[src/rtl/booth_pkg.sv]
// Shared command codes and FSM state encoding for the sequential Booth multiplier.
package booth_pkg;

    localparam logic [2:0] CMD_NOP     = 3'b000;
    localparam logic [2:0] CMD_INIT    = 3'b001;
    localparam logic [2:0] CMD_LOAD_M  = 3'b011;
    localparam logic [2:0] CMD_LOAD_Q  = 3'b010;
    localparam logic [2:0] CMD_START   = 3'b100;
    localparam logic [2:0] CMD_READ_HI = 3'b101;
    localparam logic [2:0] CMD_READ_LO = 3'b110;

    typedef enum logic [1:0] {
        ST_IDLE = 2'b00,
        ST_RUN  = 2'b01,
        ST_DONE = 2'b10
    } state_t;

endpackage

[src/rtl/booth_mult_seq_step.sv]
// One radix-2 Booth iteration: conditional add/subtract of M', then an
// arithmetic right shift of {A, Q', q_1}. All operands are N+1 bits wide.
module booth_step #(
    parameter int N = 8
) (
    input  logic [N:0] a_i,
    input  logic [N:0] q_i,
    input  logic       q1_i,
    input  logic [N:0] m_i,
    output logic [N:0] a_o,
    output logic [N:0] q_o,
    output logic       q1_o
);

    logic [N:0] sum_s;

    // Booth recoding of the current bit pair, then the combined shift
    always_comb begin
        sum_s = a_i;
        case ({q_i[0], q1_i})
            2'b01:   sum_s = a_i + m_i;
            2'b10:   sum_s = a_i - m_i;
            default: sum_s = a_i;
        endcase
        a_o  = {sum_s[N], sum_s[N:1]};
        q_o  = {sum_s[0], q_i[N:1]};
        q1_o = q_i[0];
    end

endmodule

[src/rtl/booth_mult_seq.sv]
// Sequential radix-2 Booth multiplier behind a 3-bit command bus; operands are
// widened by one bit so signed and unsigned products come out exact.
module booth_mult_seq
    import booth_pkg::*;
#(
    parameter int WIDTH = 8
) (
    input  logic             clk,
    input  logic             rst,
    input  logic [2:0]       enable,
    input  logic [WIDTH-1:0] inbus,
    input  logic             signed_en,
    output logic [WIDTH-1:0] outbus,
    output logic             busy,
    output logic             done
);

    localparam int CW = $clog2(WIDTH + 2);
    localparam logic [CW-1:0] CNT_LOAD = CW'(WIDTH + 1);
    localparam logic [CW-1:0] CNT_ONE  = CW'(1);

    state_t               state_q, state_d;
    logic [WIDTH-1:0]     m_q, m_d, q_q, q_d, out_q, out_d;
    logic [WIDTH:0]       mp_q, mp_d, a_q, a_d, qp_q, qp_d;
    logic                 q1_q, q1_d;
    logic [CW-1:0]        cnt_q, cnt_d;
    logic [2*WIDTH-1:0]   prod_q, prod_d;
    logic [WIDTH:0]       a_nxt_s, qp_nxt_s;
    logic                 q1_nxt_s;
    logic                 busy_s, done_s;

    function automatic logic [WIDTH:0] ext(input logic [WIDTH-1:0] v, input logic s);
        return {s & v[WIDTH-1], v};
    endfunction

    booth_step #(.N(WIDTH)) u_step (
        .a_i  (a_q),
        .q_i  (qp_q),
        .q1_i (q1_q),
        .m_i  (mp_q),
        .a_o  (a_nxt_s),
        .q_o  (qp_nxt_s),
        .q1_o (q1_nxt_s)
    );

    // State and datapath registers; reset overrides every command
    always_ff @(posedge clk) begin
        if (rst) begin
            state_q <= ST_IDLE;
            m_q     <= '0;
            q_q     <= '0;
            mp_q    <= '0;
            a_q     <= '0;
            qp_q    <= '0;
            q1_q    <= 1'b0;
            cnt_q   <= '0;
            prod_q  <= '0;
            out_q   <= '0;
        end else begin
            state_q <= state_d;
            m_q     <= m_d;
            q_q     <= q_d;
            mp_q    <= mp_d;
            a_q     <= a_d;
            qp_q    <= qp_d;
            q1_q    <= q1_d;
            cnt_q   <= cnt_d;
            prod_q  <= prod_d;
            out_q   <= out_d;
        end
    end

    // Next-state logic
    always_comb begin
        state_d = state_q;
        case (state_q)
            ST_IDLE: begin
                if (enable == CMD_START) state_d = ST_RUN;
                else                     state_d = ST_IDLE;
            end
            ST_RUN: begin
                if (enable == CMD_INIT)    state_d = ST_IDLE;
                else if (cnt_q == CNT_ONE) state_d = ST_DONE;
                else                       state_d = ST_RUN;
            end
            ST_DONE: begin
                if (enable == CMD_START) state_d = ST_RUN;
                else if (enable == CMD_INIT || enable == CMD_LOAD_M || enable == CMD_LOAD_Q)
                    state_d = ST_IDLE;
                else
                    state_d = ST_DONE;
            end
            default: state_d = ST_IDLE;
        endcase
    end

    // Datapath updates; while running only INIT is honoured
    always_comb begin
        m_d    = m_q;
        q_d    = q_q;
        mp_d   = mp_q;
        a_d    = a_q;
        qp_d   = qp_q;
        q1_d   = q1_q;
        cnt_d  = cnt_q;
        prod_d = prod_q;
        out_d  = out_q;
        if (state_q == ST_RUN) begin
            if (enable == CMD_INIT) begin
                m_d    = '0;
                q_d    = '0;
                prod_d = '0;
                cnt_d  = '0;
            end else begin
                a_d   = a_nxt_s;
                qp_d  = qp_nxt_s;
                q1_d  = q1_nxt_s;
                cnt_d = cnt_q - CNT_ONE;
                // Product fits in 2W bits, so the top two bits of {A,Q'} are dropped
                if (cnt_q == CNT_ONE) prod_d = {a_nxt_s[WIDTH-2:0], qp_nxt_s};
                else                  prod_d = prod_q;
            end
        end else begin
            case (enable)
                CMD_INIT: begin
                    m_d    = '0;
                    q_d    = '0;
                    prod_d = '0;
                end
                CMD_LOAD_M:  m_d = inbus;
                CMD_LOAD_Q:  q_d = inbus;
                CMD_START: begin
                    a_d   = '0;
                    qp_d  = ext(q_q, signed_en);
                    mp_d  = ext(m_q, signed_en);
                    q1_d  = 1'b0;
                    cnt_d = CNT_LOAD;
                end
                CMD_READ_HI: out_d = prod_q[2*WIDTH-1:WIDTH];
                CMD_READ_LO: out_d = prod_q[WIDTH-1:0];
                default: begin
                end
            endcase
        end
    end

    // Status outputs decoded from the state register
    always_comb begin
        busy_s = 1'b0;
        done_s = 1'b0;
        case (state_q)
            ST_RUN:  busy_s = 1'b1;
            ST_DONE: done_s = 1'b1;
            default: begin
                busy_s = 1'b0;
                done_s = 1'b0;
            end
        endcase
    end

    assign outbus = out_q;
    assign busy   = busy_s;
    assign done   = done_s;

endmodule

[config.mk]
export PLATFORM = ihp-sg13g2
export DESIGN_NAME = booth_mult_seq
export DESIGN_NICKNAME = d
export VERILOG_FILES = /design/src/rtl/booth_pkg.sv /design/src/rtl/booth_mult_seq_step.sv /design/src/rtl/booth_mult_seq.sv
export SDC_FILE = /design/constraint.sdc
export NUM_CORES = 1
export LEC_CHECK = 0
export ABC_AREA = 1
export BUFFER_PORTS_ARGS = -buffer_cell sg13g2_buf_4
export CORE_ASPECT_RATIO = 1.75
export CORE_MARGIN = 20
export CORE_UTILIZATION = 45
export DETAILED_ROUTE_END_ITERATION = 8
export PLACE_DENSITY = 0.72
export SLEW_MARGIN = 20
export SYNTH_ARGS = -nofsm -noshare
export SYNTH_HDL_FRONTEND = slang
export SYNTH_SLANG_ARGS = --single-unit
[constraint.sdc]
create_clock -name clk -period 1.38 [get_ports clk]
set_input_delay 0.207 -clock clk [delete_from_list [all_inputs] [get_ports clk]]
set_output_delay 0.207 -clock clk [all_outputs]
set_load 0.02 [all_outputs]
==> results of run 1 <==
## area by class of cell
type | instances | area (um2) | share of cell area, %
flip-flops and latches | 73 | 3580 | 39.6
clock buffers | 24 | 800 | 8.84
repair buffers | 98 | 933 | 10.3
inverters | 35 | 214 | 2.37
clock inverters | 7 | 38.1 | 0.421
multi-input cells | 313 | 2950 | 32.6
tie cells | 73 | 530 | 5.85
## metal layers
layer / wire length (um) / GRT usage (%) / up-vias
Metal1: - / - / 1837
Metal2: 7990 / 21.6 / 1504
Metal3: 4400 / 8.68 / 132
Metal4: 1210 / 0.361 / 0
Metal5: 0 / 0 / -
## kinds of logic (layout without fill, tap and decap cells)
family          Yosys count  count (layout)  synth area share, %
flops                    73              73                 52.2
simple gates            150             150                 18.1
other cells               1              73                0.106
buf+inv                  53             164                 5.09
compound gates          142             142                 20.0
xor+xnor                 21              21                 4.45
## power groups by stage
stage,logic [mW],registers [mW],clock network (mW)
floorplan,0.344,3.03,0
global placement,0.523,3.03,0
detailed placement,0.536,3.03,0
CTS,0.554,3.01,2.58
global route,0.635,3.01,2.68
finish,0.571,3.01,2.55
## registers in the layout, summed over array words and instances (netlist names)
signal and count:
cnt_q 4, q1_q 1, m_q 8, mp_q 9, q_q 8, a_q 8, state_q 2, outbus 8
qp_q 9, prod_q 16
## final timing paths
path | startpoint | depth (start not counted) | endpoint
setup / recovery | q1_q | 18 | a_q[6]
hold / removal | rst | 2 | mp_q[7]
setup reg to reg | q1_q | 18 | a_q[6]
hold reg to reg | mp_q[3] | 2 | mp_q[3]
## worst max-delay path: cells and delay by family (launching register included)
family | cells | cell delay, ns
flip-flops | 1 | 0.19
XOR/XNOR | 2 | 0.27
AND/OR/NAND/NOR | 10 | 0.57
AO/OA/AOI/OAI | 3 | 0.24
buffers and inverters | 3 | 0.18
## synthesized netlist by cell type
library cell and instances:
a22oi_1 24, nand3_1 10, buf_2 2, buf_1 16, nor2_1 41, tiehi 1, dfrbpq_1 73, nand2b_1 9
nor3_1 6, nand4_1 1, inv_2 7, a21oi_1 70, nor2b_1 25, inv_4 2, inv_1 26, a221oi_1 4
nor2_2 2, xnor2_1 18, nand3b_1 1, nor4_1 1, o21ai_1 41, a21oi_2 3, nand2_2 11, xor2_1 3
nand2_1 43
## repair_timing
item	CTS	global route
resized for setup	5	11
pin swaps	10	10
endpoints found under the setup margin	10	38
setup buffers	4	4
## metrics by stage
| stage | util, % | setup WS (ns) |
|---|---|---|
| after floorplan | - | -0.0511 |
| after global routing | 61.5 | -0.349 |
| after CTS | 61.0 | -0.181 |
| final | 61.5 | -0.208 |
| after detailed placement | 55.0 | -0.160 |
| after global placement | 55.0 | -0.130 |
==> impl_metrics.ini, run 1 <==
[status]
outcome = finished with violations
violations = max-fanout violations, negative setup slack

[clocking]
clk_root_buffer_cell = buf_8
cts_inserted_buffers = 17
clock_sinks = 73
clk_path_buf_depth = 2
cts_tree = done
clk_latency_ns = 0.29
cts_max_level = 4
clkTransAtPathRegs_ns = 0.03
cts_hold_buf = 0

[drt]
wirelength_mm = 13.6
wl_per_cell_um = 21.8
dr_total_vias = 3473
ant_nets = 0
viasPerCell = 5.57
drtPass1Iterations = 4
drc = 0
drt-initial-drc-count = 220

[placed_design]
io_buffer_count = 23
place_congestion = 0.512
placed_cells = 584
placed_area_mm2 = 0.00809
place_hpwl_mm = 10.5

[floorplan]
die-area_mm2 = 0.0271
core.rowCount = 42
core_area_mm2 = 0.0147
die_h_um = 203
start_util_pct = 46.5
io_pins = 24
dieWidth_um = 133
num_tap_cells = 0

[worst_setup_path]
path_common_cell = nand2_2
startpoint_type = flop
cp.required_ns = 1.55
cp_slowest_cell = dfrbpq_2
cp-end-kind = flop
r2r_slack_ns = -0.21
worstSetupPathType = flop to flop
worstPathCellList = inv_4 -> nand2_2 -> nand2_2 -> o21ai_1 -> a21oi_2 -> buf_1 -> xnor2_1 -> xnor2_1 -> nand2_2 -> nand2_2 -> nand2_2 -> nand2_2 -> nand2_2 -> nand2_2 -> nand2_2 -> buf_1 -> nand2_2 -> a21oi_2
cp.arrival_ns = 1.76
critPathMaxFanout = 6
max_stage_delay_ns = 0.19

[final_layout]
fin_cells = 623
fillers = 775
syn_to_final_growth_pct = 32.2
final_cell_mix = buf_1 (74), tiehi (73), a21oi_1 (69), dfrbpq_1 (69), o21ai_1 (41)
final_common_cell = buf_1
design_area_mm2 = 0.00905
n_antenna_cell = 0
nets = 625
drive_above_1_share_pct = 13.6

[synth]
synth_area_per_cell_um2 = 15.6
yosys_register_bits = 73
syn_inst = 440
synth.largest_area_cell = dfrbpq_1
synth_area_leaders = dfrbpq_1 (52%), a21oi_1 (9.3%), o21ai_1 (5.4%), nand2_1 (4.6%), nor2_1 (4.3%)
synth_cell_types = 25
synth_top_area_share_pct = 52.2
synthesis.area_mm2 = 0.00685
ys_warn_count = 1
synth_seq_area_share_pct = 52.2

[pwr]
p_per_area_mw_per_mm2 = 676
p_clk_share_pct = 41.6
p_sw_mw = 1.11
p_int_mw = 5.01
total_power_mw = 6.12
seq_power_share_pct = 49.1
swShare_pct = 18.2
p_comb_share_pct = 9.3
ir_drop_mv = 8.52
leakagePower_nw = 406

[timing]
skew_ns = 0.00837
hold_viol = 0
drv_fanout = 1
fin_tns_setup_ns = -1.36
max_slew_margin_pct = 87.3
worst_slack_ns = -0.208
hold_slack_ns = 0.0619
max_freq_mhz = 630
setup_viol = 9
rsz0062_at_grt = yes
post-route-period-util_pct = 115
fin_crit_ns = 1.59
finalMaxSlewViolations = 0
worstMarginPinSlew_ns = 0.319

[flow_run]
drv_cap = 0

[grt]
grt_pass1_wl_mm = 21.5
grt_max_degree = 17
grt-ovfl-total = 0
grt_pass1_vias = 3260
grt_antenna_before_repair = 0
track_usage_pct = 7.26

[worst_hold_path]
hp-class = primary input to flop
(Power assumes the default switching activity.)
==> run 2, diff against run 1 <==
==> constraint.sdc (replaced) <==
create_clock -name clk -period 1.38 [get_ports clk]
set_input_delay 0.069 -clock clk [delete_from_list [all_inputs] [get_ports clk]]
set_output_delay 0.069 -clock clk [all_outputs]
set_load 0.02 [all_outputs]
==> run 2 against run 1 <==
The run still ends with max-fanout violations, negative setup slack unresolved. Sequential power is essentially flat. Largest power group unchanged. Combinational power is essentially flat. Final cell count grew 1.4%. Critical endpoint is now prod_q[14]. Highest routed layer unchanged.
==> impl_metrics.ini, run 2 (synthesized netlist as in run 1, its figures left out) <==
[status]
outcome = finished with violations
violations = max-fanout violations, negative setup slack

[drt]
drc = 0
viasPerCell = 5.62
dr_total_vias = 3554
wirelength_mm = 13.3
ant_nets = 0
drtPass1Iterations = 4
wl_per_cell_um = 21.0
drt-initial-drc-count = 204

[pwr]
ir_drop_mv = 6.35
swShare_pct = 18.0
seq_power_share_pct = 49.1
p_int_mw = 5.02
leakagePower_nw = 404
p_per_area_mw_per_mm2 = 670
p_comb_share_pct = 9.3
p_sw_mw = 1.11
p_clk_share_pct = 41.6
total_power_mw = 6.13

[worst_setup_path]
startpoint_type = flop
cp.arrival_ns = 1.74
cp.required_ns = 1.54
cp-end-kind = flop
worstSetupPathType = flop to flop
critPathMaxFanout = 6

[grt]
grt_pass1_wl_mm = 21.3
grt_antenna_before_repair = 0
track_usage_pct = 7.17
grt-ovfl-total = 0
grt_pass1_vias = 3295
grt_max_degree = 17

[clocking]
clkTransAtPathRegs_ns = 0.03
cts_inserted_buffers = 17
clock_sinks = 73
cts_max_level = 4
clk_root_buffer_cell = buf_8
clk_latency_ns = 0.29
clk_path_buf_depth = 2
cts_tree = done

[flow_run]
drv_cap = 0

[placed_design]
placed_area_mm2 = 0.00804
place_hpwl_mm = 10.3
io_buffer_count = 23
place_congestion = 0.512

[final_layout]
fillers = 757
nets = 633
design_area_mm2 = 0.00914
largest_register_ffs = 16
final_cell_mix = buf_1 (77), tiehi (73), a21oi_1 (70)
drive_above_1_share_pct = 12.8
final_common_cell = buf_1
fin_util_pct = 62.2
regMostFlops = prod_q
register_area_mm2 = 0.00358
n_antenna_cell = 0
reg_top3 = prod_q: 16 flops, mp_q: 9 flops, qp_q: 9 flops
syn_to_final_growth_pct = 33.5
multi_input_comb_area_mm2 = 0.00294

[floorplan]
dieWidth_um = 133
core_area_mm2 = 0.0147
start_util_pct = 46.5
io_pins = 24
core.rowCount = 42
die-area_mm2 = 0.0271
num_tap_cells = 0
die_h_um = 203

[timing]
drv_fanout = 1
hold_slack_ns = 0.0739
finalMaxSlewViolations = 0
worstMarginPinSlew_ns = 0.299
fin_tns_setup_ns = -1.48
skew_ns = 0.00479
hold_viol = 0
worst_slack_ns = -0.198
max_freq_mhz = 634
rsz0062_at_grt = yes
setup_viol = 10
post-route-period-util_pct = 114
max_slew_margin_pct = 88.1
fin_crit_ns = 1.58

[worst_hold_path]
hp-class = primary input to flop
==> run 2: path summary, 6_finish.rpt <==
path / cells after the start / startpoint / to / slack (ns)
max: 17 / q1_q / prod_q[14] / -0.20
min: 4 / rst / qp_q[6] / 0.07
max reg2reg: 17 / q1_q / prod_q[14] / -0.20
min reg2reg: 2 / prod_q[8] / prod_q[8] / 0.31
==> run 2: timing repair <==
action,in CTS,in global routing
endpoints found under the setup margin,9,34
resized for setup,3,7
setup buffers,5,7
hold buffers,9,0
pin swaps,7,11
hold endpoints to repair,12,0
==> run 2: final cells by class <==
class | instances | share of cell area [%]
Multi-Input combinational cell | 313 | 32.2
Inverter | 35 | 2.36
Clock inverter | 7 | 0.417
Tie cell | 73 | 5.80
Sequential cell | 73 | 39.2
Timing Repair Buffer | 106 | 11.2
Clock buffer | 25 | 8.83
==> run 2: per-stage QoR <==
step	instances	setup slack, ns
2_1_floorplan	512	-0.0511
3_3_place_gp	581	-0.0822
3_5_place_dp	581	-0.147
4_1_cts	627	-0.136
5_1_grt	632	-0.366
6_report	632	-0.198
==> run 2: critical path, stage by stage, from the launching register on <==
cell	delay [ns]
dfrbpq_2	0.19
inv_4	0.02
nand2_2	0.09
nand3_1	0.09
nand3_1	0.14
a21oi_2	0.11
o21ai_1	0.09
nand2_1	0.06
nand2_2	0.05
nand2_2	0.04
nand2_2	0.06
nand2_2	0.04
nand2_2	0.06
xnor2_1	0.10
nand2_1	0.04
nand3_1	0.08
nand2b_1	0.10
a21oi_1	0.06
==> run 2: routing by layer <==
metal | wire, um | vias to the layer above | GRT usage [%]
Metal1 | - | 1853 | -
Metal2 | 8030 | 1573 | 21.8
Metal3 | 4320 | 128 | 8.28
Metal4 | 923 | 0 | 0.309
Metal5 | 0 | - | 0
==> run 2: power groups by stage <==
stage          Sequential [mW]  Combinational (mW)  Clock, mW
4_1_cts                   3.01               0.560       2.59
5_1_grt                   3.01               0.632       2.68
2_1_floorplan             3.03               0.344          0
3_5_place_dp              3.03               0.527          0
6_report                  3.01               0.570       2.55
3_3_place_gp              3.03               0.517          0
==> run 3, diff against run 2 <==
CTS_CLUSTER_SIZE = 4   (was unset)
REMOVE_ABC_BUFFERS = 1   (was unset)
==> run 3 against run 2 <==
The run still ends with max-fanout violations, negative setup slack unresolved. Core utilization grew 0.79 points. Combinational power grew 3%. Sequential share of layout area shrank 0.49 points. Maximum frequency shrank 1.1%. Clock power shrank 4%. Via count grew 0.42%. Sequential power is essentially flat. Critical path depth grew 1. First-iteration DRC count grew 9.3%.
==> impl_metrics.ini, run 3 (synthesized netlist as in run 1, its figures left out) <==
[worst_setup_path]
cp.required_ns = 1.55
cp-end-kind = flop
critPathMaxFanout = 6
startpoint_type = flop
cp.arrival_ns = 1.76
worstSetupPathType = flop to flop

[timing]
max_freq_mhz = 627
hold_viol = 0
fin_crit_ns = 1.60
setup_viol = 14
worst_slack_ns = -0.215
post-route-period-util_pct = 116
worstMarginPinSlew_ns = 0.390
rsz0062_at_grt = yes
max_slew_margin_pct = 84.5
drv_fanout = 1
skew_ns = 0.00604
finalMaxSlewViolations = 0

[final_layout]
fillers = 762
final_common_cell = buf_1
regMostFlops = prod_q
nets = 651
largest_register_ffs = 16
fin_cells = 642
n_antenna_cell = 0
final_cell_mix = buf_1 (81), tiehi (73), dfrbpq_1 (69)
drive_above_1_share_pct = 14.6
reg_top3 = prod_q: 16 flops, mp_q: 9 flops, qp_q: 9 flops
syn_to_final_growth_pct = 35.2

[floorplan]
die_h_um = 203
io_pins = 24
die-area_mm2 = 0.0271
core_area_mm2 = 0.0147
core.rowCount = 42
num_tap_cells = 0
dieWidth_um = 133
start_util_pct = 46.5

[grt]
track_usage_pct = 7.15
grt_max_degree = 17
grt_antenna_before_repair = 0
grt_pass1_wl_mm = 21.3
grt-ovfl-total = 0
grt_pass1_vias = 3371

[placed_design]
placed_cells = 583
io_buffer_count = 23
place_hpwl_mm = 10.2
place_congestion = 0.502

[clocking]
clkTransAtPathRegs_ns = 0.03
cts_max_level = 4
clk_path_buf_depth = 2
clock_sinks = 73
clk_latency_ns = 0.29
clk_root_buffer_cell = buf_8
cts_inserted_buffers = 17
cts_tree = done

[drt]
drt-initial-drc-count = 223
ant_nets = 0
top_layer = Metal4
metal4_wirelength_mm = 1.29
wl_per_cell_um = 20.9
dr_total_vias = 3569
route.layer.metal2.wl_mm = 7.54
wirelength_mm = 13.4
drc = 0
viasPerCell = 5.56
routed-wl-metal3_mm = 4.57
drtPass1Iterations = 4

[pwr]
total_power_mw = 6.04
p_per_area_mw_per_mm2 = 653
leakagePower_nw = 398
ir_drop_mv = 9.79

[status]
violations = max-fanout violations, negative setup slack
outcome = finished with violations

[worst_hold_path]
hp-class = primary input to flop

[flow_run]
drv_cap = 0
run 3: cell count changes in the layout (fill, tap and decap cells not counted), moves of 2 or more:
cell	delta
nand2_2	+2
a21oi_2	+4
a21oi_1	-4
nand2_1	-2
buf_2	+5
buf_1	+4
run 3: per-layer routing:
layer / vias to the layer above / global-route usage, %
Metal5: - / 0
Metal4: 0 / 1.46
Metal3: 146 / 8.93
Metal2: 1535 / 19.7
Metal1: 1888 / -
run 3: per-stage QoR:
step	setup WS (ns)	instance area (um2)	hold WS, ns	setup TNS, ns	utilization (%)
finish	-0.215	9260	0.0397	-1.88	62.9
detailed placement	-0.167	8060	0.236	-1.00	54.8
global placement	-0.112	8060	0.234	-0.582	54.8
floorplan	-0.603	7230	0.122	-13.05	-
global route	-0.317	9260	0.0340	-3.78	62.9
CTS	-0.149	9150	0.0268	-1.23	62.2
run 3: area by class of cell:
cell class	instances	area [um2]	area share, %
Clock inverter	7	38.1	0.412
Inverter	35	218	2.35
Multi-Input combinational cell	313	2960	32.0
Tie cell	73	530	5.72
Sequential cell	73	3580	38.7
Clock buffer	17	749	8.09
Timing Repair Buffer	124	1170	12.7
run 3: path summary, 6_finish.rpt:
check | startpoint | end | slack [ns] | cells after the start
worst max-delay path | q1_q | prod_q[9] | -0.22 | 18
worst min-delay path | inbus[7] | q_q[7] | 0.04 | 4
worst max register to register | q1_q | prod_q[9] | -0.22 | 18
worst min register to register | mp_q[5] | mp_q[5] | 0.31 | 2
run 3: repair_timing:
action	4_1_cts	5_1_grt
resized for setup	7	17
setup buffers	19	7
hold endpoints to repair	12	0
pin swaps	15	16
setup endpoints to repair	10	37
hold buffers	9	0
run 3: critical path, stage by stage (launching register included):
cell and delay, ns:
dfrbpq_2 0.19, inv_4 0.02, nand2_2 0.06, nand2_1 0.08, nand2_2 0.05, nand3_1 0.11, buf_1 0.10, buf_1 0.06
buf_1 0.06, buf_1 0.07, buf_1 0.07, buf_1 0.07, buf_1 0.06, buf_1 0.07, nor2b_2 0.08, xnor2_1 0.09
nand2_1 0.05, nand3_1 0.10, a21oi_1 0.08
run 3: power by group:
part | internal [mW] | switching [mW] | total (mW)
clock | 1.75 | 0.704 | 2.45
sequential | 2.97 | 0.0358 | 3.00
combinational | 0.254 | 0.334 | 0.589
total | 4.97 | 1.07 | 6.04
